--- config.mk ---
export PLATFORM = ihp-sg13g2
export DESIGN_NAME = wb_sci_arbiter
export DESIGN_NICKNAME = d
export VERILOG_FILES = /design/src/rtl/wb_sci_arbiter.sv
export SDC_FILE = /design/constraint.sdc
export NUM_CORES = 1
export LEC_CHECK = 0
export BUFFER_PORTS_ARGS = -buffer_cell sg13g2_buf_2
export CAP_MARGIN = 20
export CORE_MARGIN = 20
export CORE_UTILIZATION = 25
export CTS_CLUSTER_SIZE = 5
export DETAILED_ROUTE_END_ITERATION = 6
export MAX_ROUTING_LAYER = Metal4
export PLACE_DENSITY = 0.51
export RECOVER_POWER = 25
export SLEW_MARGIN = 20
export SYNTH_ARGS = -nofsm -noshare
export SYNTH_HDL_FRONTEND = slang
export SYNTH_SLANG_ARGS = --single-unit
--- constraint.sdc ---
create_clock -name CLK -period 3.1 [get_ports CLK]
set_input_delay 0.93 -clock CLK [delete_from_list [all_inputs] [get_ports CLK]]
set_output_delay 0.93 -clock CLK [all_outputs]
set_load 0.005 [all_outputs]
--- src/rtl/wb_sci_arbiter.sv ---
// Round-robin arbiter sharing one Wishbone-to-SCI bridge among up to four masters.
// One transaction outstanding; a watchdog errors out hung SCI cycles and drains the late ack.
module wb_sci_arbiter #(
  parameter int unsigned ADDR_WIDTH     = 32,
  parameter int unsigned DATA_WIDTH     = 32,
  parameter int unsigned NUM_MASTERS    = 2,
  parameter int unsigned TIMEOUT_CYCLES = 1023
) (
  input  logic                                  CLK,
  input  logic                                  RST,
  input  logic [NUM_MASTERS-1:0]                M_CYC,
  input  logic [NUM_MASTERS-1:0]                M_STB,
  input  logic [NUM_MASTERS-1:0]                M_WE,
  input  logic [NUM_MASTERS*ADDR_WIDTH-1:0]     M_ADDR,
  input  logic [NUM_MASTERS*DATA_WIDTH-1:0]     M_WDATA,
  input  logic [NUM_MASTERS*(DATA_WIDTH/8)-1:0] M_SEL,
  output logic [NUM_MASTERS-1:0]                M_STALL,
  output logic [NUM_MASTERS-1:0]                M_ACK,
  output logic [NUM_MASTERS-1:0]                M_ERR,
  output logic [DATA_WIDTH-1:0]                 M_RDATA,
  output logic                                  S_CYC,
  output logic                                  S_STB,
  output logic                                  S_WE,
  output logic [ADDR_WIDTH-1:0]                 S_ADDR,
  output logic [DATA_WIDTH-1:0]                 S_WDATA,
  output logic [DATA_WIDTH/8-1:0]               S_SEL,
  input  logic                                  S_STALL,
  input  logic                                  S_ACK,
  input  logic                                  S_ERR,
  input  logic [DATA_WIDTH-1:0]                 S_RDATA,
  output logic [NUM_MASTERS-1:0]                GRANT,
  output logic                                  TIMEOUT_EVT
);

  localparam int unsigned SEL_W = DATA_WIDTH / 8;
  localparam int unsigned IDX_W = (NUM_MASTERS > 1) ? $clog2(NUM_MASTERS) : 1;
  localparam int unsigned CNT_W = 16;

  typedef enum logic [1:0] {ST_IDLE, ST_ISSUE, ST_WAIT, ST_DRAIN} state_t;

  typedef struct packed {
    logic                  we;
    logic [ADDR_WIDTH-1:0] addr;
    logic [DATA_WIDTH-1:0] wdata;
    logic [SEL_W-1:0]      sel;
  } wb_req_t;

  state_t                 state_q, state_d;
  wb_req_t                req_q;
  logic [IDX_W-1:0]       last_grant_q;
  logic [NUM_MASTERS-1:0] grant_q;
  logic [CNT_W-1:0]       cnt_q;
  logic                   abandon_q;
  logic [NUM_MASTERS-1:0] ack_q, err_q;
  logic [DATA_WIDTH-1:0]  rdata_q;
  logic                   tmo_q, s_cyc_q, s_stb_q;

  logic [NUM_MASTERS-1:0] req;
  logic [IDX_W-1:0]       cand, win_idx;
  logic                   win_found;
  logic [NUM_MASTERS-1:0] win_onehot;
  logic                   accept, rsp_ack, rsp_err, tmo, deliver;

  logic [ADDR_WIDTH-1:0]  m_addr_a  [NUM_MASTERS];
  logic [DATA_WIDTH-1:0]  m_wdata_a [NUM_MASTERS];
  logic [SEL_W-1:0]       m_sel_a   [NUM_MASTERS];

  for (genvar gi = 0; gi < NUM_MASTERS; gi++) begin : g_unpack
    assign m_addr_a[gi]  = M_ADDR[gi*ADDR_WIDTH +: ADDR_WIDTH];
    assign m_wdata_a[gi] = M_WDATA[gi*DATA_WIDTH +: DATA_WIDTH];
    assign m_sel_a[gi]   = M_SEL[gi*SEL_W +: SEL_W];
  end

  assign req = M_CYC & M_STB;

  // Round-robin pick: first requester scanning upward from last_grant+1.
  always_comb begin
    win_found = 1'b0;
    win_idx   = last_grant_q;
    cand      = '0;
    for (int unsigned k = 1; k <= NUM_MASTERS; k++) begin
      cand = IDX_W'((32'(last_grant_q) + k) % NUM_MASTERS);
      if (!win_found && req[cand]) begin
        win_found = 1'b1;
        win_idx   = cand;
      end
    end
  end

  assign win_onehot = NUM_MASTERS'(1) << win_idx;
  assign deliver    = !abandon_q && M_CYC[last_grant_q];

  always_comb begin
    state_d = state_q;
    accept  = 1'b0;
    rsp_ack = 1'b0;
    rsp_err = 1'b0;
    tmo     = 1'b0;
    case (state_q)
      ST_IDLE: begin
        if (win_found && !RST) begin
          accept  = 1'b1;
          state_d = ST_ISSUE;
        end
      end
      ST_ISSUE: begin
        if (!S_STALL) state_d = ST_WAIT;
      end
      ST_WAIT: begin
        // Error beats ack when both arrive together.
        if (S_ERR) begin
          rsp_err = 1'b1;
          state_d = ST_IDLE;
        end else if (S_ACK) begin
          rsp_ack = 1'b1;
          state_d = ST_IDLE;
        end else if (cnt_q == CNT_W'(TIMEOUT_CYCLES)) begin
          rsp_err = 1'b1;
          tmo     = 1'b1;
          state_d = ST_DRAIN;
        end
      end
      ST_DRAIN: begin
        if (S_ACK || S_ERR) state_d = ST_IDLE;
      end
      default: state_d = ST_IDLE;
    endcase
  end

  assign M_STALL = ~(win_onehot & {NUM_MASTERS{accept}});

  always_ff @(posedge CLK) begin
    if (RST) begin
      state_q      <= ST_IDLE;
      req_q        <= '0;
      last_grant_q <= IDX_W'(NUM_MASTERS - 1);
      grant_q      <= '0;
      cnt_q        <= '0;
      abandon_q    <= 1'b0;
      ack_q        <= '0;
      err_q        <= '0;
      rdata_q      <= '0;
      tmo_q        <= 1'b0;
      s_cyc_q      <= 1'b0;
      s_stb_q      <= 1'b0;
    end else begin
      state_q <= state_d;
      cnt_q   <= (state_q == ST_WAIT) ? cnt_q + CNT_W'(1) : '0;
      if (accept) begin
        req_q.we     <= M_WE[win_idx];
        req_q.addr   <= m_addr_a[win_idx];
        req_q.wdata  <= m_wdata_a[win_idx];
        req_q.sel    <= m_sel_a[win_idx];
        last_grant_q <= win_idx;
        abandon_q    <= 1'b0;
      end else if ((state_q == ST_ISSUE || state_q == ST_WAIT) && !M_CYC[last_grant_q]) begin
        abandon_q <= 1'b1;
      end
      if (accept)                  grant_q <= win_onehot;
      else if (state_d == ST_IDLE) grant_q <= '0;
      ack_q <= (rsp_ack && deliver) ? grant_q : '0;
      err_q <= (rsp_err && deliver) ? grant_q : '0;
      if (rsp_ack && deliver && !req_q.we) rdata_q <= S_RDATA;
      tmo_q   <= tmo;
      s_cyc_q <= (state_d != ST_IDLE);
      s_stb_q <= (state_d == ST_ISSUE);
    end
  end

  assign M_ACK       = ack_q;
  assign M_ERR       = err_q;
  assign M_RDATA     = rdata_q;
  assign S_CYC       = s_cyc_q;
  assign S_STB       = s_stb_q;
  assign S_WE        = req_q.we;
  assign S_ADDR      = req_q.addr;
  assign S_WDATA     = req_q.wdata;
  assign S_SEL       = req_q.sel;
  assign GRANT       = grant_q;
  assign TIMEOUT_EVT = tmo_q;

endmodule
==> metrics.txt, run 1 <==
status complete, but fails checks; failing checks fanout limit; Well Taps 0; PostCTS Resize Cnt 0; per-cell routed wire length 25.9 um; Clock Latency Late Sink 0.37 ns; number of H-tree levels 5; DR iter-0 viols 147; DIE HEIGHT 259 um; Routed WL 31,700 um; die width 259 um; yosys warns 1; Period Utilization, post-route 84.9%; Crit Path Category in -> out; Post-Synthesis Cells 736; CP arrival 1.70 ns; diodes inserted 0; maximum clock rate 380 MHz; max-fanout violation count 1; ys flop type dfrbpq_1; wire length of the first global-routing pass 46,600 um; Core Util, Final 36.1%; unrepaired setup endpoints after global routing no; grt total ovfl 0; Syn Std Cell Area 12,000 um^2; fin. max-slew vios 0; Fin. Hold Viols 0; CP endpoint kind primary output; Max VDD drop 2.66 mV; Max Cap Viol 0; CP Max Fanout 4; Post-CTS Setup Bufs 0; pwr/cell area 290 nW/um^2; IO Pins 291; CTS root buf buf_8; TNS Setup 0 ns; clk sinks 130; worst reg2reg setup slack 1.33 ns; Core Region 47,100 um^2; NumNets Final 1,401; Slew @ Worst Pin 0.343 ns; vias in the first global route 6,672; DIE AREA 67,100 um^2; CTS clk-pin slew, worst paths 0.02 ns; Synth area leaders dfrbpq_1 (53%), mux2_1 (11%), a21oi_1 (8.3%); top cells by count, synth inv_1 (147), dfrbpq_1 (130), a21oi_1 (110); post-synth top area cell dfrbpq_1; vias per cell 4.88; antenna violations before repair 0; gr usage total 8.64%; area of the multi-input gates 4340 um^2; fin crit period 2.63 ns; largest net degree at the start of global routing 17; WHS 0.293 ns; input/output buffers 290; clock buffer depth 3; Detail Route Antenna Nets 0; WP data required 2.17 ns; drt first pass iters 4; final setup vio count 0; number of remaining DRC errors 0; Initial Utilization 25.5%; share of layout cells above drive strength 1 24.7%; Unique masters post-synth 33; Slew headroom 86.3%; startpoint types primary input; Leakage 1.95 uW; Post-DP HPWL 26,600 um; total CTS buffers 49; Synth-to-Final Area Change 41.8%; Final Skew 0.00524 ns; row count 57; Hold Crit Class reg -> reg; Yosys top cell area share 53.1%; Filler Cell Count 3,135; number of synthesized register bits 130; CTS tree done; Seq/Total Area, Yosys 53.1%; Sequential cell area 6370 um^2; total vias in the final route 5,962; Post-CTS Hold Buffers 0; Final Wtd Congestion 0.756; Post-Syn Area per Cell 16.3 um^2; cell with the most instances after synthesis inv_1
## cells in the final DEF, fill, tap and decap left out, types with 5 or more instances in the layout
cell type	netlist	final
buf_2	20	250
a21oi_1	110	111
dfrbpq_1	130	130
nor2_1	16	16
nand4_1	9	9
inv_1	147	149
nand3_1	6	6
nand2_1	77	77
buf_1	23	106
xnor2_1	6	6
buf_8	2	33
mux2_1	72	72
nor3_1	5	5
o21ai_1	73	73
tiehi	1	130
xor2_1	5	5
buf_16	0	16
## critical path, stage by stage
cell and delay (ns):
buf_1 0.09, a22oi_1 0.15, nor3_1 0.28, nand2_1 0.14
buf_2 0.11
## registers in the layout (all words and copies together), names as in the netlist
| register | count |
|---|---|
| S_WE | 1 |
| GRANT | 2 |
| S_WDATA | 32 |
| S_CYC | 1 |
| cnt_q | 16 |
| last_grant_q | 1 |
| abandon_q | 1 |
| S_SEL | 4 |
| S_STB | 1 |
| TIMEOUT_EVT | 1 |
| M_ACK | 2 |
| M_RDATA | 32 |
| S_ADDR | 32 |
| state_q | 2 |
| M_ERR | 2 |
## per-layer routing
metal	GRT usage, %	wire (um)	vias up
Metal1	-	-	3320
Metal2	13.0	14400	2622
Metal3	12.0	17100	20
Metal4	0	128	0
Metal5	-	0	-
## area by class of cell
cell class	count	area share [%]
repair buffers	356	17.9
clock inverters	2	0.0640
flip-flops and latches	130	37.5
clock buffers	49	8.85
tie cells	130	5.55
inverters	147	4.71
multi-input cells	408	25.5
## through the flow
stage	std cells	setup slack, ns	total power, uW	area, um^2
finish	1222	0.468	4930	17000
global placement	1171	0.444	2800	15600
global route	1222	0.314	5110	17000
detailed placement	1171	0.429	2800	15600
floorplan	865	0.634	2600	12900
CTS	1222	0.425	4980	17100
## cell families after synthesis
kind of cell,share of synthesized area (%)
AO/OA/AOI/OAI,14.3
XOR/XNOR,1.33
buffers and inverters,10.6
flip-flops,53.1
multiplexers,10.9
other,0.0605
AND/OR/NAND/NOR,9.72
## where the power goes
| group | internal, uW | switching (uW) |
|---|---|---|
| combinational | 191 | 188 |
| sequential | 2370 | 28.6 |
| clock | 1530 | 621 |
| total | 4090 | 837 |
## path summary, 6_finish.rpt
check	from	to	cells past startpoint
min reg2reg	M_RDATA[19]	M_RDATA[19]	2
max reg2reg	last_grant_q	S_WDATA[1]	8
min	M_RDATA[19]	M_RDATA[19]	2
max	M_CYC[1]	M_STALL[1]	5
No activity file was read; power rests on OpenSTA's default activity.
==> run 2: changes to the inputs <==
ABC_AREA = 1   (was not set)
PLACE_DENSITY = 0.54   (was 0.51)
clock period = 2.2 ns   (was 3.1 ns; I/O delays follow)
==> run 2 against run 1 <==
  * Critical path type unchanged
  * Design area fell by 9.0%
  * Power increased by 37%
  * The run still ends with fanout limit unresolved
  * Critical endpoint unchanged
  * Die area is 12% lower
  * Global-route usage is 0.61 points higher
  * Largest power group unchanged
  * Register-to-register slack got worse by 0.78 ns
  * Flip-flop and latch count did not move
  * Count of clock-buffer cells in the layout unchanged
==> metrics.txt, run 2 <==
Reg power frac 49.4%; WP data required 1.54 ns; Initial Utilization 25.9%; total vias in the final route 5,497; per-cell routed wire length 27.5 um; final setup vio count 0; Max Cap Viol 0; Psw 1130 uW; Post-DP HPWL 24,400 um; pwr/cell area 438 nW/um^2; Post-Synthesis Cells 598; Hold Crit Start cnt_q[0]; Unique masters post-synth 23; DR iter-0 viols 183; Seq/Total Area, Yosys 61.8%; worst reg2reg setup slack 0.55 ns; WL Metal3 15,800 um; Sw Ratio 16.6%; Hold Crit Class reg -> reg; CP Max Fanout 4; row count 52; CP max stage cell nand4_1; reg2reg start cnt_q[1]; Power Total 6770 uW; Syn Std Cell Area 10,300 um^2; TNS Setup 0 ns; Clock Latency Late Sink 0.38 ns; clk sinks 130; CTS root buf buf_8; CP arrival 1.35 ns; failing checks fanout limit; fin. max-slew vios 0; Max VDD drop 7.91 mV; Worst Hold Endpoint cnt_q[0]; wire length of the first global-routing pass 43,900 um; yosys warns 1; Final Skew 0.0177 ns; Internal 5640 uW; die width 243 um; DIE AREA 59,000 um^2; fin crit period 2.01 ns; Routed WL 29,900 um; IO Pins 291; largest net degree at the start of global routing 17; cell with the most instances after synthesis dfrbpq_1; Fin. Hold Viols 0; Period Utilization, post-route 91.5%; gr usage total 9.26%; CTS tree done; commonest non-fill, non-tap cell in the layout buf_2; CP endpoint kind primary output; Slew headroom 88.1%; NumNets Final 1,268; Slew @ Worst Pin 0.298 ns; Detail Route Antenna Nets 0; total CTS buffers 49; most frequent cells in the layout buf_2 (249), dfrbpq_1 (130), tiehi (130), a21oi_1 (107), buf_1 (104); Leakage 1.60 uW; Worst path max stage delay 0.19 ns; input/output buffers 290; diodes inserted 0; worst reg2reg endpoint cnt_q[15]; number of remaining DRC errors 0; vias in the first global route 6,242; max-fanout violation count 1; Well Taps 0; Crit Path Category in -> out; Post-CTS Hold Buffers 0; DIE HEIGHT 243 um; antenna violations before repair 0; crit-path cells buf_1 -> nand2_1 -> nand2_1 -> nand4_1 -> nor2_1 -> inv_1 -> buf_2; drt first pass iters 4; Synth area leaders dfrbpq_1 (62%), a21oi_1 (9.4%), a22oi_1 (7.3%); R2R cell count 9; Metal2 WL 14,000 um; clock buffer depth 3; Synth-to-Final Area Change 50.1%; number of synthesized register bits 130; PostCTS Resize Cnt 0; number of H-tree levels 5; grt total ovfl 0; CTS clk-pin slew, worst paths 0.02 ns; unrepaired setup endpoints after global routing no; Yosys top cell area share 61.8%; Post-Syn Area per Cell 17.2 um^2; Core Region 39,800 um^2; cell mode on critical path nand2_1; Clock power frac 45.0%; maximum clock rate 497 MHz; startpoint types primary input; hold path cells 1; Final Wtd Congestion 0.806; status complete, but fails checks; vias per cell 5.05; Highest Signal Layer Metal4; top cells by count, synth dfrbpq_1 (130), a21oi_1 (107), nand2_1 (83); ys flop type dfrbpq_1; post-synth top area cell dfrbpq_1; Post-CTS Setup Bufs 0; Comb pwr share 5.5%; Metal4 wire length 88 um; share of layout cells above drive strength 1 28.1%
-- run 2: changes by cell type after synthesis, sizes merged, moves of 8 or more --
| cell | previous run | this run |
|---|---|---|
| nand2 | 77 | 85 |
| a22oi | 1 | 69 |
| o21ai | 73 | 34 |
| inv | 147 | 59 |
| nor3 | 5 | 19 |
| nor2 | 16 | 29 |
| mux2 | 72 | 1 |
-- run 2: how the worst max path moves through the flow --
stage	start	end	slack, ns	cells after the start
after floorplan	RST	M_STALL[1]	0.07	8
after global placement	M_CYC[0]	M_RDATA[0]	0.21	10
after detailed placement	M_CYC[1]	S_ADDR[21]	0.15	10
after CTS	M_CYC[1]	M_STALL[0]	0.15	7
after global routing	M_CYC[1]	M_STALL[0]	0.06	7
final	M_CYC[1]	M_STALL[1]	0.19	7
-- run 2: power groups by stage --
| stage | combinational [uW] | sequential, uW | clock [uW] |
|---|---|---|---|
| 6_report | 375 | 3350 | 3050 |
| 5_1_grt | 422 | 3350 | 3240 |
| 4_1_cts | 385 | 3350 | 3110 |
| 3_5_place_dp | 384 | 3370 | 0 |
| 3_3_place_gp | 384 | 3370 | 0 |
| 2_1_floorplan | 151 | 3360 | 0 |
-- run 2: area by class of cell --
cell class / instances / area [um^2]
clock buffers: 49 / 1500
clock inverters: 2 / 10.9
fillers: 2577 / 24300
inverters: 59 / 321
multi-input cells: 364 / 3270
flip-flops and latches: 130 / 6370
tie cells: 130 / 943
repair buffers: 355 / 3040
-- run 2: cells by family (layout without fill, tap and decap cells) --
group	after synthesis	in the layout	synth area share, %
DFF	130	130	61.8
buffers and inverters	103	465	6.24
other	1	130	0.0705
AOI/OAI and AO/OA	210	210	19.7
muxes	1	1	0.176
and+or+nand+nor	153	153	12.0
-- run 2: per-layer routing --
layer	GRT usage, %	up-vias
Metal2	14.0	2466
Metal1	-	3007
Metal5	-	-
Metal3	12.8	24
Metal4	0	0
-- run 2: worst max-delay path, delay by kind of cell --
family / cells / cell delay, ns
simple gates: 4 / 0.45
buf+inv: 3 / 0.24
-- run 2: per-stage QoR --
step / instance area [um^2] / util, % / instances / hold slack [ns] / setup WS [ns]
5_1_grt: 15500 / 38.8 / 1089 / 0.263 / 0.0580
3_5_place_dp: 14000 / 35.3 / 1038 / 0.275 / 0.151
6_report: 15500 / 38.8 / 1089 / 0.279 / 0.187
4_1_cts: 15600 / 39.1 / 1089 / 0.282 / 0.150
3_3_place_gp: 14000 / 35.3 / 1038 / 0.274 / 0.213
2_1_floorplan: 11200 / - / 727 / 0.258 / 0.0655
